The PDK used here is ASAP7 with modified .lib files: the timing, capacitance and power values were changed, while the .lef, .gds and wire RC files are unchanged. All results below are for the modified .lib, and differ from what the original PDK gives.

`config.mk`:
```
export PLATFORM = asap7
export DESIGN_NAME = mem_bus_arbiter
export DESIGN_NICKNAME = d
export VERILOG_FILES = /design/src/rtl/mem_bus_pkg.sv /design/src/rtl/addr_window.sv /design/src/rtl/mem_bus_arbiter.sv
export SDC_FILE = /design/constraint.sdc
export NUM_CORES = 1
export LEC_CHECK = 0
export BC_NLDM_LIB_FILES = /design/modified/asap7sc7p5t_AO_RVT_FF_nldm_211120.lib /design/modified/asap7sc7p5t_INVBUF_RVT_FF_nldm_220122.lib /design/modified/asap7sc7p5t_OA_RVT_FF_nldm_211120.lib /design/modified/asap7sc7p5t_SIMPLE_RVT_FF_nldm_211120.lib /design/modified/asap7sc7p5t_SEQ_RVT_FF_nldm_220123.lib
export BUFFER_PORTS_ARGS = -buffer_cell BUFx4_ASAP7_75t_R
export CAP_MARGIN = 40
export CORE_MARGIN = 1
export CORE_UTILIZATION = 50
export CORNER = BC
export CTS_CLUSTER_SIZE = 12
export DETAILED_ROUTE_END_ITERATION = 8
export PLACE_DENSITY_LB_ADDON = 0.25
export SLEW_MARGIN = 5
export SYNTH_ARGS = -nofsm -noshare
export SYNTH_HDL_FRONTEND = slang
export SYNTH_HIERARCHICAL = 1
export SYNTH_MINIMUM_KEEP_SIZE = 0
export SYNTH_SLANG_ARGS = --single-unit
```
`constraint.sdc`:
```
# times in ps, capacitances in fF
create_clock -name CLK -period 490 [get_ports CLK]
set_input_delay 73.5 -clock CLK [delete_from_list [all_inputs] [get_ports CLK]]
set_output_delay 73.5 -clock CLK [all_outputs]
set_load 2 [all_outputs]
```
`src/rtl/mem_bus_pkg.sv`:
```
// Shared constants and types for the memory-mapped data window arbiter.
// The window bounds and wait-counter width live here so the sub-module and top stay in step.
package mem_bus_pkg;

    localparam logic [1:0] IDLE   = 2'd0;
    localparam logic [1:0] ACCESS = 2'd1;
    localparam logic [1:0] RESP   = 2'd2;
    localparam logic [1:0] ERROR  = 2'd3;

    localparam logic [31:0] DATA_WIN_BASE  = 32'h0000_0500;
    localparam logic [31:0] DATA_WIN_LIMIT = 32'h0000_08FF;

    localparam int CNT_W = 4;

    typedef struct packed {
        logic [31:0] addr;
        logic        we;
    } req_t;

endpackage

```
`src/rtl/addr_window.sv`:
```
// Inclusive range check of a byte address against the data window.
module addr_window #(
    parameter logic [31:0] BASE_ADDR  = 32'h0000_0500,
    parameter logic [31:0] LIMIT_ADDR = 32'h0000_08FF
) (
    input  logic [31:0] addr_i,
    output logic        in_win_o
);

    assign in_win_o = (addr_i >= BASE_ADDR) && (addr_i <= LIMIT_ADDR);

endmodule

```
`src/rtl/mem_bus_arbiter.sv`:
```
// Round-robin two-port arbiter and fixed-wait access sequencer for the data window.
// Out-of-window requests are answered with Ack+Err without touching the memory.
module mem_bus_arbiter
    import mem_bus_pkg::*;
#(
    parameter logic [31:0] BASE_ADDR   = DATA_WIN_BASE,
    parameter logic [31:0] LIMIT_ADDR  = DATA_WIN_LIMIT,
    parameter int          WAIT_STATES = 2,
    parameter int          DATA_W      = 32
) (
    input  logic              CLK,
    input  logic              RST,
    input  logic              Req0,
    input  logic              Req1,
    input  logic [31:0]       Addr0,
    input  logic [31:0]       Addr1,
    input  logic              WE0,
    input  logic              WE1,
    input  logic [DATA_W-1:0] WData0,
    input  logic [DATA_W-1:0] WData1,
    output logic              Ack0,
    output logic              Ack1,
    output logic              Err0,
    output logic              Err1,
    output logic [DATA_W-1:0] RData0,
    output logic [DATA_W-1:0] RData1,
    output logic              MemCS,
    output logic              MemWE,
    output logic [31:0]       MemAddr,
    output logic [DATA_W-1:0] MemWData,
    input  logic [DATA_W-1:0] MemRData
);

    logic [1:0]             state_q, state_d;
    logic [CNT_W-1:0]       cnt_q, cnt_d;
    logic                   grant_q, grant_d;
    logic                   last_q, last_d;
    logic [31:0]            addr_q, addr_d;
    logic                   we_q, we_d;
    logic [DATA_W-1:0]      wdata_q, wdata_d;
    logic [1:0]             ack_q, ack_d;
    logic [1:0]             err_q, err_d;
    logic [1:0][DATA_W-1:0] rdata_q, rdata_d;

    logic              win;
    logic              in_win;
    req_t              win_req;
    logic [DATA_W-1:0] win_wdata;

    // Under contention the requester not served last time wins.
    assign win       = (Req0 && Req1) ? ~last_q : Req1;
    assign win_req   = win ? '{addr: Addr1, we: WE1} : '{addr: Addr0, we: WE0};
    assign win_wdata = win ? WData1 : WData0;

    addr_window #(
        .BASE_ADDR (BASE_ADDR),
        .LIMIT_ADDR(LIMIT_ADDR)
    ) u_addr_window (
        .addr_i  (win_req.addr),
        .in_win_o(in_win)
    );

    always_comb begin
        state_d = state_q;
        cnt_d   = cnt_q;
        grant_d = grant_q;
        last_d  = last_q;
        addr_d  = addr_q;
        we_d    = we_q;
        wdata_d = wdata_q;
        rdata_d = rdata_q;
        ack_d   = '0;
        err_d   = '0;
        case (state_q)
            IDLE: begin
                if (Req0 || Req1) begin
                    grant_d = win;
                    we_d    = win_req.we;
                    if (in_win) begin
                        addr_d  = win_req.addr - BASE_ADDR;
                        wdata_d = win_wdata;
                        cnt_d   = CNT_W'(WAIT_STATES);
                        state_d = ACCESS;
                    end else begin
                        ack_d[win]   = 1'b1;
                        err_d[win]   = 1'b1;
                        rdata_d[win] = '0;
                        state_d      = ERROR;
                    end
                end
            end
            ACCESS: begin
                if (cnt_q == '0) begin
                    ack_d[grant_q]   = 1'b1;
                    rdata_d[grant_q] = we_q ? '0 : MemRData;
                    state_d          = RESP;
                end else begin
                    cnt_d = cnt_q - CNT_W'(1);
                end
            end
            default: begin
                last_d  = grant_q;
                state_d = IDLE;
            end
        endcase
    end

    always_ff @(posedge CLK or posedge RST) begin
        if (RST) begin
            state_q <= IDLE;
            cnt_q   <= '0;
            grant_q <= 1'b0;
            last_q  <= 1'b1;
            addr_q  <= '0;
            we_q    <= 1'b0;
            wdata_q <= '0;
            ack_q   <= '0;
            err_q   <= '0;
            rdata_q <= '0;
        end else begin
            state_q <= state_d;
            cnt_q   <= cnt_d;
            grant_q <= grant_d;
            last_q  <= last_d;
            addr_q  <= addr_d;
            we_q    <= we_d;
            wdata_q <= wdata_d;
            ack_q   <= ack_d;
            err_q   <= err_d;
            rdata_q <= rdata_d;
        end
    end

    // Strobes decode straight from state so reset kills them without a clock.
    assign MemCS    = (state_q == ACCESS);
    assign MemWE    = (state_q == ACCESS) && we_q;
    assign MemAddr  = addr_q;
    assign MemWData = wdata_q;

    assign Ack0   = ack_q[0];
    assign Ack1   = ack_q[1];
    assign Err0   = err_q[0];
    assign Err1   = err_q[1];
    assign RData0 = rdata_q[0];
    assign RData1 = rdata_q[1];

endmodule

```
`asap7_excerpts/config.mk`:
```
# Some lines of asap7/config.mk
# A value set with ?= is a default, which the design's own settings replace.
export DONT_USE_CELLS          = *x1p*_ASAP7* *xp*_ASAP7*
export DONT_USE_CELLS          += SDF* ICG*
export PLACE_DENSITY ?= 0.60
export MIN_ROUTING_LAYER       ?= M2
export MIN_CLK_ROUTING_LAYER   ?= M4
export MAX_ROUTING_LAYER       ?= M7
```
`asap7_excerpts/tech.lef`:
```
# Some lines of asap7/lef/asap7_tech_1x_201209.lef
LAYER M1
  TYPE ROUTING ;
  DIRECTION VERTICAL ;
  PITCH 0.036 ;
  WIDTH 0.018 ;
END M1
LAYER M2
  TYPE ROUTING ;
  DIRECTION HORIZONTAL ;
  WIDTH 0.018 ;
  PITCH 0.045 0.036 ;
END M2
LAYER M3
  TYPE ROUTING ;
  DIRECTION VERTICAL ;
  PITCH 0.036 ;
  WIDTH 0.018 ;
END M3
LAYER M4
  TYPE ROUTING ;
  DIRECTION HORIZONTAL ;
  PITCH 0.048 ;
  WIDTH 0.024 ;
END M4
LAYER M5
  TYPE ROUTING ;
  DIRECTION VERTICAL ;
  PITCH 0.048 ;
  WIDTH 0.024 ;
END M5
LAYER M6
  TYPE ROUTING ;
  DIRECTION HORIZONTAL ;
  PITCH 0.064 ;
  WIDTH 0.032 ;
END M6
LAYER M7
  TYPE ROUTING ;
  DIRECTION VERTICAL ;
  PITCH 0.064 ;
  WIDTH 0.032 ;
  TYPE ROUTING ;
  DIRECTION VERTICAL ;
END M7
# Some lines of asap7/lef/asap7sc7p5t_28_R_1x_220121a.lef
SITE asap7sc7p5t
  CLASS CORE ;
  SIZE 0.054 BY 0.270 ;
END asap7sc7p5t
```
`asap7_excerpts/setRC.tcl`:
```
# Some lines of asap7/setRC.tcl
# kohm/um and fF/um, for estimates until the routed wires are extracted.
set_layer_rc -layer M2 -resistance 4.62311E-02 -capacitance 1.84542E-01
set_layer_rc -layer M3 -resistance 3.63251E-02 -capacitance 1.53955E-01
set_layer_rc -layer M4 -resistance 2.03083E-02 -capacitance 1.89434E-01
set_layer_rc -layer M5 -resistance 1.93005E-02 -capacitance 1.71593E-01
set_layer_rc -layer M6 -resistance 1.18619E-02 -capacitance 1.76146E-01
set_layer_rc -layer M7 -resistance 1.25311E-02 -capacitance 1.47030E-01
set_wire_rc -signal -resistance 3.23151E-02 -capacitance 1.73323E-01
set_wire_rc -clock -resistance 5.13971E-02 -capacitance 1.44549E-01
```
`asap7_excerpts/modified/cells.lib`:
```
/* modified .lib: these are not the original PDK's values */
/* Excerpt of the modified library that the flow read. Cells: for some kinds of gate, the type with
   the most instances after synthesis of run 1. Some cells of the worst setup path after synthesis
   of run 1 are included. Delay tables are given for some arcs of that path, cut to the rows and
   columns near its slews and loads. Further tables are examples, with their first few index points
   only. Units and nominal conditions, the same in each file, are given once. Other cells,
   attributes and tables are omitted. */
/* /design/modified/asap7sc7p5t_AO_RVT_FF_nldm_211120.lib (modified) */
library (asap7sc7p5t_AO_RVT_FF_nldm_211120) {
  delay_model : table_lookup;
  capacitive_load_unit (1,ff);
  leakage_power_unit : "1pW";
  time_unit : "1ps";
  voltage_unit : "1V";
  input_threshold_pct_fall : 50;
  input_threshold_pct_rise : 50;
  nom_voltage : 0.77;
  output_threshold_pct_fall : 50;
  output_threshold_pct_rise : 50;
  slew_lower_threshold_pct_fall : 10;
  slew_lower_threshold_pct_rise : 10;
  slew_upper_threshold_pct_fall : 90;
  slew_upper_threshold_pct_rise : 90;
  lu_table_template (delay_template_7x7_x1) {
    variable_1 : input_net_transition;
    variable_2 : total_output_net_capacitance;
  }
  power_lut_template (power_template_7x7_x1) {
    variable_1 : input_transition_time;
    variable_2 : total_output_net_capacitance;
  }
  cell (AO32x1_ASAP7_75t_R) {
    area : 0.11664;
    leakage_power () {
      value : 76.1863;
    }
    pin (Y) {
      direction : output;
      function : "(A1 * A2 * A3) + (B1 * B2)";
      internal_power () {
        related_pin : "B2";
        when : "(!A1 * !A2 * !A3 * B1)";
        rise_power (power_template_7x7_x1) {
          index_1 ("5, 10");
          index_2 ("0.72, 1.44");
          values ( \
            "0.108005, 0.111935", \
            "0.104932, 0.108586" \
          );
        }
      }
    }
    pin (A1) {
      direction : input;
      capacitance : 0.544814;
      rise_capacitance : 0.540012;
      fall_capacitance : 0.544814;
    }
    pin (A2) {
      direction : input;
      capacitance : 0.460342;
      rise_capacitance : 0.460342;
      fall_capacitance : 0.45706;
    }
    pin (A3) {
      direction : input;
      capacitance : 0.507099;
      rise_capacitance : 0.507099;
      fall_capacitance : 0.503555;
    }
    pin (B1) {
      direction : input;
      capacitance : 0.476191;
      rise_capacitance : 0.475456;
      fall_capacitance : 0.476191;
    }
    pin (B2) {
      direction : input;
      capacitance : 0.434227;
      rise_capacitance : 0.434227;
      fall_capacitance : 0.429196;
    }
  }
  cell (AOI21x1_ASAP7_75t_R) {
    area : 0.11664;
    pin (Y) {
      direction : output;
      function : "(!A1 * !B) + (!A2 * !B)";
      timing () {
        related_pin : "A2";
        timing_sense : negative_unate;
        timing_type : combinational;
        cell_rise (delay_template_7x7_x1) {
          index_1 ("10, 20, 40, 80");
          index_2 ("0.36, 0.72");
          values ( \
            "9.31866, 10.5306", \
            "11.2739, 12.7014", \
            "14.1041, 15.8243", \
            "18.259, 20.4028" \
          );
        }
      }
    }
    pin (A1) {
      direction : input;
      capacitance : 1.21499;
      rise_capacitance : 1.19881;
      fall_capacitance : 1.21499;
    }
    pin (A2) {
      direction : input;
      capacitance : 1.06797;
      rise_capacitance : 1.06706;
      fall_capacitance : 1.06797;
    }
    pin (B) {
      direction : input;
      capacitance : 1.21679;
      rise_capacitance : 1.21679;
      fall_capacitance : 1.21435;
    }
  }
}
/* /design/modified/asap7sc7p5t_INVBUF_RVT_FF_nldm_220122.lib (modified) */
library (asap7sc7p5t_INVBUF_RVT_FF_nldm_211120) {
  lu_table_template (delay_template_7x7_x1) {
    variable_1 : input_net_transition;
    variable_2 : total_output_net_capacitance;
  }
  power_lut_template (power_template_7x7_x1) {
    variable_1 : input_transition_time;
    variable_2 : total_output_net_capacitance;
  }
  cell (BUFx2_ASAP7_75t_R) {
    area : 0.0729;
    leakage_power () {
      value : 87.8484;
    }
    pin (Y) {
      direction : output;
      function : "A";
    }
    pin (A) {
      direction : input;
      capacitance : 0.490486;
      rise_capacitance : 0.490486;
      fall_capacitance : 0.4902;
    }
  }
  cell (BUFx4f_ASAP7_75t_R) {
    area : 0.11664;
    pin (Y) {
      direction : output;
      function : "A";
      timing () {
        related_pin : "A";
        timing_sense : positive_unate;
        timing_type : combinational;
        cell_fall (delay_template_7x7_x1) {
          index_1 ("5, 10, 20, 40");
          index_2 ("5.76, 11.52");
          values ( \
            "12.6052, 15.7759", \
            "14.0262, 17.1909", \
            "16.5601, 19.7375", \
            "20.5165, 23.7889" \
          );
        }
      }
    }
    pin (A) {
      direction : input;
      capacitance : 0.926457;
      rise_capacitance : 0.926457;
      fall_capacitance : 0.925982;
    }
  }
  cell (INVx1_ASAP7_75t_R) {
    area : 0.04374;
    leakage_power () {
      value : 26.4191;
    }
    pin (Y) {
      direction : output;
      function : "!A";
      internal_power () {
        related_pin : "A";
        rise_power (power_template_7x7_x1) {
          index_1 ("5, 10, 20");
          index_2 ("0.72, 1.44");
          values ( \
            "0.185776, 0.191332", \
            "0.17887, 0.182214", \
            "0.181282, 0.182589" \
          );
        }
      }
    }
    pin (A) {
      direction : input;
      capacitance : 0.635856;
      rise_capacitance : 0.635821;
      fall_capacitance : 0.635856;
    }
  }
  cell (INVx3_ASAP7_75t_R) {
    area : 0.0729;
    pin (Y) {
      direction : output;
      function : "!A";
      timing () {
        related_pin : "A";
        timing_sense : negative_unate;
        timing_type : combinational;
        cell_fall (delay_template_7x7_x1) {
          index_1 ("5, 10, 20");
          index_2 ("1.44, 2.88");
          values ( \
            "3.43298, 4.48692", \
            "4.24838, 5.63199", \
            "5.27106, 7.16622" \
          );
        }
      }
    }
    pin (A) {
      direction : input;
      capacitance : 1.82229;
      rise_capacitance : 1.82156;
      fall_capacitance : 1.82229;
    }
  }
}
/* /design/modified/asap7sc7p5t_OA_RVT_FF_nldm_211120.lib (modified) */
library (asap7sc7p5t_OA_RVT_FF_nldm_211120) {
  lu_table_template (delay_template_7x7_x1) {
    variable_1 : input_net_transition;
    variable_2 : total_output_net_capacitance;
  }
  cell (OA211x2_ASAP7_75t_R) {
    area : 0.11664;
    leakage_power () {
      value : 105.475;
    }
    pin (Y) {
      direction : output;
      function : "(A1 * B * C) + (A2 * B * C)";
      timing () {
        related_pin : "A1";
        timing_sense : positive_unate;
        timing_type : combinational;
        cell_rise (delay_template_7x7_x1) {
          index_1 ("5, 10");
          index_2 ("1.44, 2.88");
          values ( \
            "16.4551, 18.907", \
            "17.6619, 20.0324" \
          );
        }
      }
    }
    pin (A1) {
      direction : input;
      capacitance : 0.503284;
      rise_capacitance : 0.499074;
      fall_capacitance : 0.503284;
    }
    pin (A2) {
      direction : input;
      capacitance : 0.53049;
      rise_capacitance : 0.530162;
      fall_capacitance : 0.53049;
    }
    pin (B) {
      direction : input;
      capacitance : 0.406426;
      rise_capacitance : 0.406426;
      fall_capacitance : 0.400171;
    }
    pin (C) {
      direction : input;
      capacitance : 0.415953;
      rise_capacitance : 0.415953;
      fall_capacitance : 0.408402;
    }
  }
}
/* /design/modified/asap7sc7p5t_SIMPLE_RVT_FF_nldm_211120.lib (modified) */
library (asap7sc7p5t_SIMPLE_RVT_FF_nldm_250407) {
  lu_table_template (delay_template_7x7) {
    variable_1 : input_net_transition;
    variable_2 : total_output_net_capacitance;
  }
  cell (AND2x2_ASAP7_75t_R) {
    area : 0.08748;
    cell_leakage_power : 68.5421;
    leakage_power () {
      value : 68.5421;
    }
    pin (Y) {
      direction : output;
      function : "(A * B)";
    }
    pin (A) {
      direction : input;
      capacitance : 0.610769;
      rise_capacitance : 0.610769;
      fall_capacitance : 0.598575;
    }
    pin (B) {
      direction : input;
      capacitance : 0.623172;
      rise_capacitance : 0.62223;
      fall_capacitance : 0.623172;
    }
  }
  cell (AND3x1_ASAP7_75t_R) {
    area : 0.08748;
    pin (Y) {
      direction : output;
      function : "(A * B * C)";
      timing () {
        related_pin : "B";
        timing_sense : positive_unate;
        timing_type : combinational;
        cell_rise (delay_template_7x7) {
          index_1 ("10, 20, 40, 80");
          index_2 ("1.44, 2.88");
          values ( \
            "15.8462, 19.3197", \
            "17.3087, 20.7893", \
            "19.4699, 23.03", \
            "22.5947, 26.1869" \
          );
        }
      }
    }
    pin (A) {
      direction : input;
      capacitance : 0.705588;
      rise_capacitance : 0.704616;
      fall_capacitance : 0.705588;
    }
    pin (B) {
      direction : input;
      capacitance : 0.661443;
      rise_capacitance : 0.661443;
      fall_capacitance : 0.649378;
    }
    pin (C) {
      direction : input;
      capacitance : 0.69705;
      rise_capacitance : 0.69705;
      fall_capacitance : 0.684156;
    }
  }
  cell (NAND2x1_ASAP7_75t_R) {
    area : 0.08748;
    cell_leakage_power : 42.3532;
    leakage_power () {
      value : 42.3532;
    }
    pin (Y) {
      direction : output;
      function : "(!A) + (!B)";
      timing () {
        related_pin : "B";
        timing_sense : negative_unate;
        timing_type : combinational;
        cell_fall (delay_template_7x7) {
          index_1 ("10, 20");
          index_2 ("0.72, 1.44, 2.88");
          values ( \
            "7.20894, 9.33435, 12.837", \
            "8.73071, 11.5521, 16.0356" \
          );
        }
      }
    }
    pin (A) {
      direction : input;
      capacitance : 1.00345;
      rise_capacitance : 1.00345;
      fall_capacitance : 0.972138;
    }
    pin (B) {
      direction : input;
      capacitance : 1.00491;
      rise_capacitance : 1.00341;
      fall_capacitance : 1.00491;
    }
  }
  cell (NOR2x1_ASAP7_75t_R) {
    area : 0.08748;
    cell_leakage_power : 47.7078;
    leakage_power () {
      value : 47.7078;
    }
    pin (Y) {
      direction : output;
      function : "(!A * !B)";
      timing () {
        related_pin : "A";
        timing_sense : negative_unate;
        timing_type : combinational;
        cell_rise (delay_template_7x7) {
          index_1 ("5, 10, 20");
          index_2 ("0.72, 1.44, 2.88");
          values ( \
            "7.00172, 8.95111, 12.7639", \
            "8.25938, 10.271, 14.1028", \
            "9.87965, 12.278, 16.5358" \
          );
        }
      }
    }
    pin (A) {
      direction : input;
      capacitance : 0.99139;
      rise_capacitance : 0.958003;
      fall_capacitance : 0.99139;
    }
    pin (B) {
      direction : input;
      capacitance : 1.00481;
      rise_capacitance : 1.00481;
      fall_capacitance : 1.00303;
    }
  }
  cell (OR3x1_ASAP7_75t_R) {
    area : 0.08748;
    cell_leakage_power : 53.877;
    leakage_power () {
      value : 53.877;
    }
    pin (Y) {
      direction : output;
      function : "(A) + (B) + (C)";
    }
    pin (A) {
      direction : input;
      capacitance : 0.542567;
      rise_capacitance : 0.542567;
      fall_capacitance : 0.541548;
    }
    pin (B) {
      direction : input;
      capacitance : 0.508945;
      rise_capacitance : 0.499212;
      fall_capacitance : 0.508945;
    }
    pin (C) {
      direction : input;
      capacitance : 0.536402;
      rise_capacitance : 0.525525;
      fall_capacitance : 0.536402;
    }
  }
  cell (OR5x1_ASAP7_75t_R) {
    area : 0.11664;
    pin (Y) {
      direction : output;
      function : "(A) + (B) + (C) + (D) + (E)";
      timing () {
        related_pin : "E";
        timing_sense : positive_unate;
        timing_type : combinational;
        cell_fall (delay_template_7x7) {
          index_1 ("5, 10");
          index_2 ("0.72, 1.44");
          values ( \
            "30.5631, 33.6429", \
            "31.3736, 34.4458" \
          );
        }
      }
    }
    pin (A) {
      direction : input;
      capacitance : 0.470892;
      rise_capacitance : 0.470892;
      fall_capacitance : 0.469312;
    }
    pin (B) {
      direction : input;
      capacitance : 0.433657;
      rise_capacitance : 0.4242;
      fall_capacitance : 0.433657;
    }
    pin (C) {
      direction : input;
      capacitance : 0.431993;
      rise_capacitance : 0.422077;
      fall_capacitance : 0.431993;
    }
    pin (D) {
      direction : input;
      capacitance : 0.43233;
      rise_capacitance : 0.421644;
      fall_capacitance : 0.43233;
    }
    pin (E) {
      direction : input;
      capacitance : 0.466169;
      rise_capacitance : 0.454802;
      fall_capacitance : 0.466169;
    }
  }
  cell (TIEHIx1_ASAP7_75t_R) {
    area : 0.04374;
    cell_leakage_power : 0.622689;
    leakage_power () {
      value : 0.622689;
    }
    pin (H) {
      direction : output;
      function : "1";
    }
  }
  cell (XNOR2x1_ASAP7_75t_R) {
    area : 0.17496;
    cell_leakage_power : 129.77;
    leakage_power () {
      value : 129.77;
    }
    pin (Y) {
      direction : output;
      function : "(A * B) + (!A * !B)";
      timing () {
        related_pin : "A";
        timing_sense : non_unate;
        timing_type : combinational;
        cell_rise (delay_template_7x7) {
          index_1 ("5, 10");
          index_2 ("0.72, 1.44");
          values ( \
            "9.71155, 12.3065", \
            "11.7658, 14.3119" \
          );
        }
      }
    }
    pin (A) {
      direction : input;
      capacitance : 1.32816;
      rise_capacitance : 1.2929;
      fall_capacitance : 1.32816;
    }
    pin (B) {
      direction : input;
      capacitance : 1.3424;
      rise_capacitance : 1.33111;
      fall_capacitance : 1.3424;
    }
  }
}
/* /design/modified/asap7sc7p5t_SEQ_RVT_FF_nldm_220123.lib (modified) */
library (asap7sc7p5t_SEQ_RVT_FF_nldm_220123) {
  lu_table_template (delay_template_7x7) {
    variable_1 : input_net_transition;
    variable_2 : total_output_net_capacitance;
  }
  power_lut_template (passive_power_template_7x1) {
    variable_1 : input_transition_time;
  }
  cell (DFFASRHQNx1_ASAP7_75t_R) {
    area : 0.37908;
    leakage_power () {
      value : 108.682;
    }
    pin (QN) {
      direction : output;
      function : "IQN";
      timing () {
        related_pin : "CLK";
        timing_sense : non_unate;
        timing_type : rising_edge;
        cell_rise (delay_template_7x7) {
          index_1 ("5, 10");
          index_2 ("0.72, 1.44, 2.88");
          values ( \
            "42.4855, 46.5472, 53.2512", \
            "44.2279, 48.3011, 55.0084" \
          );
        }
      }
    }
    pin (CLK) {
      direction : input;
      capacitance : 0.457868;
      rise_capacitance : 0.457868;
      fall_capacitance : 0.457692;
      internal_power () {
        when : "(!D * !RESETN * !SETN * !QN)";
        rise_power (passive_power_template_7x1) {
          index_1 ("5, 10");
          values ( \
            "0.270945, 0.267025" \
          );
        }
      }
    }
    pin (D) {
      direction : input;
      capacitance : 0.56732;
      rise_capacitance : 0.56732;
      fall_capacitance : 0.564665;
    }
    pin (RESETN) {
      direction : input;
      capacitance : 0.730647;
      rise_capacitance : 0.730647;
      fall_capacitance : 0.728276;
    }
    pin (SETN) {
      direction : input;
      capacitance : 1.05966;
      rise_capacitance : 1.05752;
      fall_capacitance : 1.05966;
    }
    ff (IQN,IQNN) {
      clear : "!SETN";
      clocked_on : "CLK";
      next_state : "!D";
      preset : "!RESETN";
    }
  }
}
```
The following results are with the modified .lib, not the original.
After elaboration in Yosys (flattened, before gate mapping)
Index checks and enable logic that the tools add are counted.

Bits of input ports: 166. Logic and storage cells: 73. Memory bits (writable): 0. Memories kept: 0. Latch bits: 0. Bits in read-only memories: 0. Register bits: 141.

Eq/ne operators: 6. Order comparisons: 6. Reduce and logical (&&, ||, !) cells: 15. Shift-type cells: 0. Multiply operators: 0. Mux-type cells: 30. $add $sub $neg: 2. Bitwise logic cells: 3. Div/mod/pow operators: 0.

Operators with widths (number): $mux 64 (3); $mux 32 (4); $pmux 64 s2 (1); $and 64x64->64 (1); $bwmux 64 (1); $demux 32 s1 (2); $not 64->64 (1); $mux 33 (1); $ge 32x11->1 const B (1); $le 32x12->1 const B (1); $sub 32x11->32 const B (1); $mux 2 (7); $mux 4 (3); $ne 2x2->1 const B (4); $pmux 2 s2 (2); $pmux 4 s2 (1); $reduce_and 4->1 (2); $logic_and 1x1->1 (5); $logic_not 4->1 (1); $lt 1x2->1 const B (2); $reduce_and 2->1 (2); $sub 4x1->4 const B (1); $mux 1 (3); $reduce_and 3->1 (1); other kinds (9) (11).

Depth between registers and ports, before layout
Gate-level depths: netlist of run 1.

Depth after elaboration: 11. Gate-level depth with buffers: 16.

Cells and area by module
Netlist of run 1, hierarchy kept.

Modules (own cells, without submodules): mem_bus_arbiter (times used 1, cells each 798, area each 109.919 um^2, sequential area each 53.450 um^2); addr_window (times used 1, cells each 12, area each 1.152 um^2, sequential area each 0.000 um^2).

Worst setup path after synthesis of run 1
Ideal clock, no wire load.

Path kind: input -> register. From: in Req1. To: reg wdata_q[0], in the netlist MemWData[0]. Path buffers: 6. Data required time: 472.4 ps. Setup time: 17.6 ps. Path slack: 134.7 ps. Data arrival time: 337.7 ps. Stages: 15. Path through: INVx3 -> AO21x1 -> BUFx6f -> BUFx4f -> BUFx4f -> BUFx4f -> AO21x1 -> OR4x1 -> OR5x1 -> AOI211x1 -> AND3x1 -> NAND2x1 -> BUFx2 -> BUFx2 -> AOI21x1.

RTL lines: from (decl) (RTL line mem_bus_arbiter.sv:14) `input logic Req1,`; to (signal assigned) (RTL line mem_bus_arbiter.sv:127) `wdata_q <= wdata_d;`; to (decl) (RTL line mem_bus_arbiter.sv:40) `logic [DATA_W-1:0] wdata_q, wdata_d;`.

Final worst setup path of run 1
From: reg last_q. To: reg wdata_q[16], in the netlist MemWData[16].

Longest elaborated chain between the ends: 6. Elaborated cells on any way between the ends: 8. Those cells by class: order compare: 2; mux: 3; bitwise: 1; reduce/logical: 2.

Ends and longest elaborated chain: from (decl) (RTL line mem_bus_arbiter.sv:37) `logic last_q, last_d;`; from (signal assigned) (RTL line mem_bus_arbiter.sv:124) `last_q <= last_d;`; $not 1->1 * (RTL line mem_bus_arbiter.sv:51) `assign win = (Req0 && Req1) ? ~last_q : Req1;`; $mux 1 * (RTL line mem_bus_arbiter.sv:51); $mux 33 * (RTL line mem_bus_arbiter.sv:52) `assign win_req = win ? '{addr: Addr1, we: WE1} : '{addr: Addr0, we: WE0};`; $ge 32x11->1 / $le 32x12->1 (equally long branches) (RTL line addr_window.sv:10) `assign in_win_o = (addr_i >= BASE_ADDR) && (addr_i <= LIMIT_ADDR);`; $logic_and 1x1->1 * (RTL line addr_window.sv:10); named net in_win (RTL line mem_bus_arbiter.sv:46) `logic in_win;`; $reduce_and 3->1 (no source line) *.

Mark *: on every way through the listed nets, which the timed path passes. The rest lies on a longest branch. A chain may end at the register's enable or synchronous reset.

Use of the excerpt's cells after synthesis of run 1
Instances and area: INVx1 (number 177, area 7.742 um^2); DFFASRHQNx1 (number 141, area 53.450 um^2); AO32x1 (number 66, area 7.698 um^2); BUFx2 (number 56, area 4.082 um^2); AND2x2 (number 54, area 4.724 um^2); OA211x2 (number 43, area 5.016 um^2); NAND2x1 (number 40, area 3.499 um^2); AOI21x1 (number 39, area 4.549 um^2); OR3x1 (number 16, area 1.400 um^2); NOR2x1 (number 13, area 1.137 um^2); XNOR2x1 (number 10, area 1.750 um^2); AND3x1 (number 9, area 0.787 um^2); BUFx4f (number 4, area 0.467 um^2); OR5x1 (number 2, area 0.233 um^2); INVx3 (number 2, area 0.146 um^2); TIEHIx1 (number 1, area 0.044 um^2); types not in the excerpt (18) (number 137, area 14.347 um^2); total (number 810, area 111.070 um^2).

Cell delays on the worst setup path before layout of run 1
Ideal clock, no wire load.

Path kind: input -> register. Arrival at the input port: 73.5 ps.

Arc by arc: INVx3 (arc A -> Y, edge in and out rise -> fall, slew at the input 0.0 ps, output load 2.58 fF, arc delay 3.2 ps, arrival at the output 76.7 ps); AO21x1 (arc B -> Y, edge in and out fall -> fall, slew at the input 4.0 ps, output load 1.13 fF, arc delay 19.2 ps, arrival at the output 95.9 ps); BUFx6f (arc A -> Y, edge in and out fall -> fall, slew at the input 11.0 ps, output load 7.54 fF, arc delay 13.6 ps, arrival at the output 109.5 ps); BUFx4f (arc A -> Y, edge in and out fall -> fall, slew at the input 8.3 ps, output load 8.26 fF, arc delay 14.9 ps, arrival at the output 124.4 ps); BUFx4f (arc A -> Y, edge in and out fall -> fall, slew at the input 11.4 ps, output load 6.95 fF, arc delay 15.0 ps, arrival at the output 139.4 ps); BUFx4f (arc A -> Y, edge in and out fall -> fall, slew at the input 10.1 ps, output load 6.58 fF, arc delay 14.5 ps, arrival at the output 153.9 ps); AO21x1 (arc A2 -> Y, edge in and out fall -> fall, slew at the input 9.7 ps, output load 1.87 fF, arc delay 21.7 ps, arrival at the output 175.6 ps); OR4x1 (arc A -> Y, edge in and out fall -> fall, slew at the input 15.1 ps, output load 0.47 fF, arc delay 22.4 ps, arrival at the output 198.0 ps); OR5x1 (arc E -> Y, edge in and out fall -> fall, slew at the input 8.3 ps, output load 1.04 fF, arc delay 32.5 ps, arrival at the output 230.5 ps); AOI211x1 (arc C -> Y, edge in and out fall -> rise, slew at the input 12.7 ps, output load 2.26 fF, arc delay 20.1 ps, arrival at the output 250.5 ps); AND3x1 (arc B -> Y, edge in and out rise -> rise, slew at the input 32.3 ps, output load 2.12 fF, arc delay 20.3 ps, arrival at the output 270.8 ps); NAND2x1 (arc B -> Y, edge in and out rise -> fall, slew at the input 13.7 ps, output load 1.47 fF, arc delay 10.2 ps, arrival at the output 281.1 ps); BUFx2 (arc A -> Y, edge in and out fall -> fall, slew at the input 13.1 ps, output load 6.73 fF, arc delay 19.5 ps, arrival at the output 300.5 ps); BUFx2 (arc A -> Y, edge in and out fall -> fall, slew at the input 16.5 ps, output load 10.68 fF, arc delay 24.3 ps, arrival at the output 324.9 ps); AOI21x1 (arc A2 -> Y, edge in and out fall -> rise, slew at the input 24.5 ps, output load 0.57 fF, arc delay 12.8 ps, arrival at the output 337.7 ps).

Data arrival time: 337.7 ps. Data required time: 472.4 ps. Path slack: 134.7 ps.

The following results are with the modified .lib, not the original.
==> metrics.md, run 1 <==
| Metric | Value |
|---|---|
| Outcome | `finished, final reports clean` |
| Grt total ovfl | `0` |
| Hold WS | `between 40 and 50 ps` |
| Fin crit share | `90.0%` |
| PD cells | `between 9000 and 10,000 nW/um2` |
| Clock latency on the worst-skew pair | `48 ps` |
| Final Setup Violations | `0` |
| GRT Resource Usage Total | `roughly an eighth` |
| Synth Warn # | `33` |
| Critical Path, Cell by Cell | `INVx2 -> AO21x2 -> BUFx6f -> AO21x1 -> OR4x1 -> OR3x1 -> AOI211x1 -> AND3x1 -> NAND2x2 -> BUFx3 -> AOI21x1` |
| Vias in the first global route | `about 8.5k` |
| Worst Setup End Kind | `register` |
| Hold Fails Final Rpt | `0` |
| CP max FO | `34` |
| Most frequent cells in the layout | `300 x BUFx4, 176 x INVx1, 141 x DFFASRHQNx1, 141 x TIEHIx1, 66 x AO32x1` |
| Peak VDD IR | `between 3 and 4 mV` |
| H-tree depth | `4` |
| Gp weighted congestion | `0.573` |
| Final ANT Viol Nets | `0` |
| Asr flop ratio synth | `between 90% and 100%` |
| Die height | `around 17 um` |
| Slew HR | `58.0%` |
| Post-synth top flop | `DFFASRHQNx1` |
| Proportion of layout cells with a drive suffix above 1 | `between 30% and 40%` |
| Worst Reg-to-Reg Cells | `11` |
| Root Driver | `BUFx4` |
| Via count | `between 9k and 10k` |
| CP Buf/Inv Count | `3` |
| RSZ-0062 raised after global routing | `no` |
| DP HPWL | `around 2.2 mm` |
| DR vias/cell | `6.82` |
| FF-to-FF End | `MemWData[16]` |
| Iteration count of the initial detailed-routing pass | `4` |
| Leak | `about 80 nW` |
| Cell family with most CP delay | `simple AND/OR/NAND/NOR gates` |
| Largest family of logic cells by synthesized area | `compound AO/OA/AOI/OAI gates` |
| Maxcap violations | `0` |
| CP startpoint kind | `register` |
| First-pass GRT wire length | `~4.4 mm` |
| Resize count post-CTS | `0` |
| Data arrival, critical path | `roughly 470 ps` |
| Compound-cell area share of the yosys netlist | `a little under a quarter` |
| Worst hold stages | `2` |
| Drt total wl | `2.83 mm` |
| Leading area contributor after synthesis | `DFFASRHQNx1` |
| Worst stage delay on the critical path | `approximately 80 ps` |
| Area share of fa/ha/maj cells after synthesis | `0%` |
| Final Max Tran Viols | `0` |
| Seq cells post-synth | `~140` |
| Tmin final | `around 440 ps` |
| Clk buf depth | `2` |
| Postcts setup bufs | `0` |
| Post-Syn Area | `between 100 and 150 um2` |
| Initial core utilization | `51.3%` |
| DRC Markers | `0` |
| CTS sink cnt | `between 100 and 150` |
| Setup Skew | `2.93 ps` |
| Die area | `~290 um2` |
| Area of the multi-input gates | `approximately 45 um2` |
| WL per Instance | `about 2.1 um` |
| DRT iter0 DRCs | `between 300 and 400` |
| Critical path class | `reg -> reg` |
| Design Power | `around 1.4 mW` |
| Hold Buf Count CTS | `0` |
| Register area share after synthesis | `roughly half` |
| Xor and xnor area share after synthesis | `under 10%` |
| Clk slew on worst S/H paths | `approximately 11 ps` |
| Syn_area_per_cell | `between 0.1 and 0.15 um2` |
| Std cell rows | `54` |
| Simple-gate share of the synthesized area | `13.1%` |
| FF+latch area | `~53 um2` |
| Cell count after synthesis | `between 800 and 900` |
| Commonest non-fill, non-tap cell in the layout | `BUFx4` |
| Die span in x | `16.9 um` |
| Tightest Pin Transition | `~130 ps` |
| FMAX | `2270 MHz` |
| Yosys cell types | `34` |
| N_diodes | `0` |
| R2R Path Start | `last_q` |
| Final #Nets | `1,383` |
| Syn-to-layout area delta | `38.1%` |
| Core ar. | `between 200 and 250 um2` |
| CTS tree | `done` |
| Post-synth top area share | `48.1%` |
| Crit-path slowest cell | `DFFASRHQNx1` |
| Io pins | `300` |
| CTS Buf Count | `17` |
| Min-delay src | `MemRData[17]` |
| Synth top area cells | `DFFASRHQNx1 48%, INVx1 7.0%, AO32x1 6.9%, AO21x1 5.2%, OA211x2 4.5%` |
| Reg2Reg Setup Slack | `49 ps` |
| Final setup TNS | `0 ps` |
| FILL cells | `1,149` |
| Worst EP required | `~520 ps` |
| Hold-critical path endpoint | `RData1[17]` |
| Worst hold path class | `in -> reg` |
| Largest net degree at the start of global routing | `65` |
| Port bufs | `roughly 300` |
==> sequential cells by signal (all words and copies together) (netlist names) <==
| signal | cells |
|---|---|
| MemWData | 32 |
| RData1 | 32 |
| RData0 | 32 |
| ack_q | 2 |
| state_q | 2 |
| we_q | 1 |
| MemAddr | 32 |
| grant_q | 1 |
| err_q | 2 |
| cnt_q | 4 |
| last_q | 1 |
==> synthesized netlist by cell type (2+ instances only) <==
master         n
INVx1        177
DFFASRHQNx1  141
AO21x1        66
AO32x1        66
BUFx2         56
AND2x2        54
OA211x2       43
NAND2x1       40
AOI21x1       39
OR3x1         16
OA21x2        15
NOR2x1        13
OR4x1         13
XNOR2x1       10
AND3x1         9
XNOR2x2        8
OR2x2          6
AO21x2         5
BUFx4f         4
XOR2x2         4
AND4x1         3
AOI211x1       3
BUFx6f         3
NOR3x1         3
INVx2          2
INVx3          2
OR5x1          2
==> layer usage <==
metal	wire (um)	up-vias	GRT usage (%)
M7	0	-	0
M6	0	0	0
M5	188	2	5.09
M4	381	196	5.01
M3	1340	773	22.8
M2	922	4808	26.5
M1	-	3340	-
==> area by class of cell <==
cell class / instances / share of cell area (%)
clock buffers: 19 / 2.77
tie cells: 141 / 4.02
clock inverters: 13 / 1.14
inverters: 181 / 5.23
well taps: 108 / 2.05
flip-flops and latches: 141 / 34.9
multi-input cells: 423 / 29.1
repair buffers: 312 / 20.9
==> through the flow <==
step                cells  setup slack, ps  utilization (%)  instance area, um2
floorplan             950              118                -                 117
global placement     1305             62.4             67.9                 147
detailed placement   1306             54.4             68.1                 147
CTS                  1338             56.4             70.8                 153
global route         1338             33.6             70.8                 153
finish               1338             48.8             70.8                 153
==> worst max path at each step <==
stage           start            to  slack [ps]  cells after the start
6_report       last_q  MemWData[16]          49                     11
5_1_grt        last_q  MemWData[21]          34                     11
4_1_cts        last_q  MemWData[16]          56                     11
3_5_place_dp     Req1  MemWData[20]          54                     12
3_3_place_gp     Req1  MemWData[19]          62                     12
2_1_floorplan     RST        last_q         118                      1
==> kinds of logic (layout without fill, tap and decap cells) <==
kind of cell / after synthesis / count (layout)
simple gates: 160 / 160
other cells: 1 / 141
buf+inv: 245 / 525
flops: 141 / 141
compound gates: 241 / 241
xor+xnor: 22 / 22
==> power breakdown <==
group | internal, mW | switching, mW | total [mW]
combinational | 0.282 | 0.314 | 0.596
clock | 0.247 | 0.186 | 0.433
sequential | 0.366 | 0.0473 | 0.413
==> worst register-to-register path, stage by stage (launching register included) <==
cell and delay, ps:
DFFASRHQNx1 80, INVx2 17, AO21x2 43, BUFx6f 25, AO21x1 41, OR4x1 28, OR3x1 22, AOI211x1 22
AND3x1 38, NAND2x2 49, BUFx3 38, AOI21x1 22
(Power assumes the default switching activity.)
==> inputs of run 2 (changes only) <==
Clock period 490 ps to 430 ps, I/O delays scaled along.
The following results are with the modified .lib, not the original.
==> run 2 against run 1 <==
  * Worst setup slack improved by 10 ps
  * Hold slack worse by 19 ps
  * Fmax up 19%
  * Die area stayed put
  * Register-to-register slack improved by 10 ps
  * Via count fell by 0.56%
  * Largest cell class unchanged
  * Largest power group unchanged
  * Sequential power is 10% higher
  * Critical path depth is 2 higher
  * Global-route usage down 0.20 points
  * Cell count up 0.37%
==> metrics.md, run 2 (synthesis gave the netlist of run 1 again) <==
| Metric | Value |
|---|---|
| Core ar. | `217 um2` |
| Most frequent cells in the layout | `300 x BUFx4, 176 x INVx1, 141 x DFFASRHQNx1, 141 x TIEHIx1, 66 x AO32x1` |
| Syn-to-layout area delta | `38.7%` |
| First-pass GRT wire length | `approximately 4.3 mm` |
| Io pins | `300` |
| Largest net degree at the start of global routing | `65` |
| Via count | `a little over 9k` |
| WL per Instance | `roughly 2.0 um` |
| Cell internal pwr | `~1.1 mW` |
| Part of the power in registers | `~27%` |
| Initial core utilization | `roughly half` |
| Std cell rows | `54` |
| Sw Pwr | `0.604 mW` |
| N_diodes | `0` |
| RSZ-0062 raised after global routing | `no` |
| Final Setup Violations | `0` |
| Iteration count of the initial detailed-routing pass | `5` |
| Port bufs | `between 200 and 300` |
| Clock latency on the worst-skew pair | `47 ps` |
| CP startpoint kind | `register` |
| Most Frequent Cell on Critical Path | `BUFx3` |
| Commonest non-fill, non-tap cell in the layout | `BUFx4` |
| Postcts setup bufs | `0` |
| Final #Nets | `~1.4k` |
| Final Max Tran Viols | `0` |
| CP max FO | `19` |
| Outcome | `finished, final reports clean` |
| FILL cells | `roughly 1.1k` |
| Final ANT Viol Nets | `0` |
| Grt M4 use | `around 4.8%` |
| DR vias/cell | `roughly 6.8` |
| Worst stage delay on the critical path | `51 ps` |
| Data arrival, critical path | `slightly above 400 ps` |
| Hold Buf Count CTS | `0` |
| Critical Path Start | `last_q` |
| CTS sink cnt | `141` |
| Maxcap violations | `0` |
| Design Power | `1.66 mW` |
| GRT Resource Usage Total | `approximately an eighth` |
| CTS Buf Count | `17` |
| Clk buf depth | `2` |
| CTS tree | `done` |
| Hold Fails Final Rpt | `0` |
| Cell family with most CP delay | `simple AND/OR/NAND/NOR gates` |
| Fraction of power consumed by combinational cells | `around 42%` |
| R2R Path Start | `last_q` |
| Tmin final | `about 370 ps` |
| Worst hold path class | `in -> async` |
| DRT iter0 DRCs | `between 200 and 300` |
| DRC Markers | `0` |
| Vias in the first global route | `about 8.4k` |
| Fin crit share | `a little under nine tenths` |
| FMAX | `approximately 2700 MHz` |
| Gp weighted congestion | `roughly 0.58` |
| Tightest Pin Transition | `roughly 130 ps` |
| Resize count post-CTS | `0` |
| Proportion of layout cells with a drive suffix above 1 | `roughly 40%` |
| Die area | `~290 um2` |
| Leak | `81.8 nW` |
| Clk slew on worst S/H paths | `roughly 10 ps` |
| Setup Skew | `between 2 and 3 ps` |
| H-tree depth | `4` |
| Worst EP required | `461 ps` |
| M2 usage in global routing | `a little over a quarter` |
| Crit-path slowest cell | `DFFASRHQNx1` |
| Die span in x | `about 17 um` |
| Root Driver | `BUFx4` |
| Grt total ovfl | `0` |
| CP Buf/Inv Count | `4` |
| DP HPWL | `about 2.1 mm` |
| Peak VDD IR | `between 5 and 6 mV` |
| Drt total wl | `roughly 2.8 mm` |
| Slew HR | `about three fifths` |
| Clk pwr share | `30.4%` |
| GRT Max-Usage Layer | `M2` |
| Critical path class | `reg -> reg` |
| M3 Usage GRT | `between 20% and 30%` |
| Die height | `about 17 um` |
| Final setup TNS | `0 ps` |
| Worst Setup End Kind | `register` |
| Critical Path, Cell by Cell | `INVx2 -> AO21x2 -> BUFx6f -> AND2x2 -> AO21x1 -> OR4x1 -> OR3x1 -> AOI211x1 -> AND3x1 -> BUFx3 -> NAND2x2 -> BUFx3 -> AOI21x1` |
| Sw Ratio | `between 30% and 40%` |
| PD cells | `10,800 nW/um2` |
## run 2: through the flow
step | hold slack, ps | util (%) | std cells | cell area, um2 | setup WS, ps
global placement | 45.6 | 68.2 | 1309 | 148 | 40.4
floorplan | 44.2 | - | 950 | 117 | 66.7
detailed placement | 45.8 | 68.3 | 1310 | 148 | 36.0
CTS | 34.8 | 71.0 | 1342 | 154 | 63.7
finish | 24.5 | 71.2 | 1343 | 154 | 59.3
global route | 21.8 | 71.2 | 1343 | 154 | 45.8
## run 2: worst reg2reg max path, delay by kind of cell (launching register included)
family	cells	stage delay (ps)
AOI/OAI and AO/OA	4	112
and+or+nand+nor	5	107
DFF	1	51
buffers and inverters	4	85
## run 2: power groups by stage
stage | logic (mW) | registers (mW) | clock network (mW)
floorplan | 0.476 | 0.454 | 0
detailed placement | 0.701 | 0.462 | 0
global route | 0.736 | 0.461 | 0.525
global placement | 0.694 | 0.460 | 0
finish | 0.702 | 0.456 | 0.505
CTS | 0.702 | 0.457 | 0.510
## run 2: final cells by class
cell class / count / area, um2 / area share [%]
clock buffer: 24 / 5.06 / 3.28
clock inverter: 8 / 0.744 / 0.483
inverter: 181 / 8.02 / 5.20
multi-input combinational: 423 / 44.6 / 28.9
sequential: 141 / 53.5 / 34.7
tap: 108 / 3.15 / 2.04
tie: 141 / 6.17 / 4.00
timing repair buffer: 317 / 32.9 / 21.4
## run 2: final timing paths
| kind | endpoint | slack [ps] | cells past startpoint |
|---|---|---|---|
| setup / recovery | MemWData[3] | 59 | 13 |
| hold / removal | RData1[5] | 25 | 2 |
| setup reg to reg | MemWData[3] | 59 | 13 |
| hold reg to reg | MemWData[23] | 46 | 1 |
| max in group asynchronous | RData0[4] | 323 | 4 |
| min in group CLK | RData0[17] | 35 | 2 |
## run 2: layer usage
| metal | wire (um) | share of wire [%] |
|---|---|---|
| M6 | 0 | 0 |
| M4 | 394 | 14 |
| M5 | 194 | 7.1 |
| M3 | 1280 | 47 |
| M2 | 881 | 32 |
| M7 | 0 | 0 |
==> inputs of run 3 (changes only) <==
Settings changed: RECOVER_POWER from default to 25.
The following results are with the modified .lib, not the original.
==> run 3 against run 2 <==
  * Die area stayed put
  * Sequential cell count stayed put
  * Sequential share of layout area is 0.076 points higher
  * Largest power group unchanged
  * Cell count stayed put
  * Critical endpoint unchanged
  * Register-to-register slack hardly changed
  * Global-route usage stayed put
  * Hold slack better by 5.8 ps
  * Clock skew hardly changed
  * Worst setup slack worse by 0.80 ps
==> metrics.md, run 3 (synthesis gave the netlist of run 1 again) <==
| Metric | Value |
|---|---|
| Outcome | `finished, final reports clean` |
| Hold Fails Final Rpt | `0` |
| DP HPWL | `around 2.1 mm` |
| Hold Buf Count CTS | `0` |
| First-pass GRT wire length | `approximately 4.3 mm` |
| Peak VDD IR | `roughly 5.0 mV` |
| Resize count post-CTS | `0` |
| Port bufs | `about 300` |
| CTS tree | `done` |
| Root Driver | `BUFx4` |
| H-tree depth | `4` |
| Postcts setup bufs | `0` |
| Leak | `around 80 nW` |
| PD cells | `about 11,000 nW/um2` |
| Core ar. | `between 200 and 250 um2` |
| Clock latency on the worst-skew pair | `between 40 and 50 ps` |
| Final setup TNS | `0 ps` |
| GRT Resource Usage Total | `a little under an eighth` |
| DR vias/cell | `around 6.7` |
| CP startpoint kind | `register` |
| Critical Path, Cell by Cell | `INVx2 -> AO21x2 -> BUFx6f -> AND2x2 -> AO21x1 -> OR4x1 -> OR3x1 -> AOI211x1 -> AND3x1 -> BUFx3 -> NAND2x2 -> BUFx3 -> AOI21x1` |
| CP Buf/Inv Count | `4` |
| Slew HR | `42.5%` |
| RSZ-0062 raised after global routing | `no` |
| Most frequent cells in the layout | `300 x BUFx4, 177 x INVx1, 141 x DFFASRHQNx1, 141 x TIEHIx1, 66 x AO32x1` |
| Final Setup Violations | `0` |
| Proportion of layout cells with a drive suffix above 1 | `39.8%` |
| Std cell rows | `between 50 and 60` |
| Setup Skew | `approximately 2.7 ps` |
| Largest net degree at the start of global routing | `65` |
| Most Frequent Cell on Critical Path | `BUFx3` |
| Worst hold path class | `in -> async` |
| Final #Nets | `1,388` |
| Worst EP required | `461 ps` |
| DP Area | `~150 um2` |
| Vias in the first global route | `8,400` |
| Clk slew on worst S/H paths | `10 ps` |
| CTS sink cnt | `around 140` |
| Commonest non-fill, non-tap cell in the layout | `BUFx4` |
| Grt total ovfl | `0` |
| Final ANT Viol Nets | `0` |
| Worst Setup End Kind | `register` |
| CP max FO | `19` |
| WL per Instance | `2.04 um` |
| FMAX | `~2700 MHz` |
| DRC Markers | `0` |
| Die area | `roughly 290 um2` |
| Fin crit share | `around 86%` |
| Drt total wl | `2.74 mm` |
| Cell family with most CP delay | `simple AND/OR/NAND/NOR gates` |
| CTS Buf Count | `17` |
| Crit-path slowest cell | `DFFASRHQNx1` |
| Clk buf depth | `2` |
| Design area | `154 um2` |
| Data arrival, critical path | `about 400 ps` |
| Die span in x | `approximately 17 um` |
| Tightest Pin Transition | `roughly 180 ps` |
| Syn-to-layout area delta | `38.4%` |
| Iteration count of the initial detailed-routing pass | `4` |
| Via count | `9,020` |
| Tmin final | `between 300 and 400 ps` |
| Final Max Tran Viols | `0` |
| Worst stage delay on the critical path | `51 ps` |
| N_diodes | `0` |
| DRT iter0 DRCs | `approximately 280` |
| Gp weighted congestion | `~0.58` |
| Die height | `16.9 um` |
| Design Power | `about 1.7 mW` |
| Io pins | `300` |
| Critical path class | `reg -> reg` |
| Maxcap violations | `0` |
| Initial core utilization | `roughly 50%` |
## run 3: cell count changes in the layout (fill, tap and decap cells not counted)
cell,previous run,this run
INVx2,5,4
BUFx6f,6,5
BUFx16f,2,1
BUFx2,2,4
INVx1,176,177
## run 3: stage by stage
step,cells,util (%),hold slack (ps),worst slack [ps]
finish,1343,71.0,30.3,58.5
CTS,1342,71.0,34.8,63.7
floorplan,950,-,44.2,66.7
global placement,1309,68.2,45.6,40.4
global route,1343,71.0,29.2,45.8
detailed placement,1310,68.3,45.8,36.0
## run 3: layout make-up
type | count | area [um2]
tie | 141 | 6.17
inverter | 181 | 8.00
tap | 108 | 3.15
multi-input combinational | 423 | 44.6
fill | 1148 | 62.8
timing repair buffer | 317 | 32.6
sequential | 141 | 53.5
clock inverter | 8 | 0.744
clock buffer | 24 | 5.06
## run 3: path summary, 6_finish.rpt
check	startpoint	end	slack [ps]	depth (start not counted)
worst max-delay path	last_q	MemWData[3]	58	13
worst min register to register	MemWData[27]	MemWData[27]	46	1
min in group CLK	MemRData[17]	RData0[17]	35	2
worst min-delay path	RST	RData1[5]	30	2
worst max register to register	last_q	MemWData[3]	58	13
max in group asynchronous	RST	RData0[4]	275	4
## run 3: per-layer routing
metal / vias up / track usage [%] / wire, um
M5: 2 / 5.29 / 193
M4: 192 / 4.79 / 378
M3: 765 / 22.3 / 1280
M2: 4711 / 26.1 / 891
M7: - / 0 / 0
M6: 0 / 0 / 0
M1: 3350 / - / -
## run 3: power by group
part | switching, mW | internal [mW] | leakage [nW]
clock network | 0.193 | 0.312 | 5.35
logic | 0.372 | 0.329 | 67.4
registers | 0.0394 | 0.417 | 8.71
total | 0.604 | 1.06 | 81.5
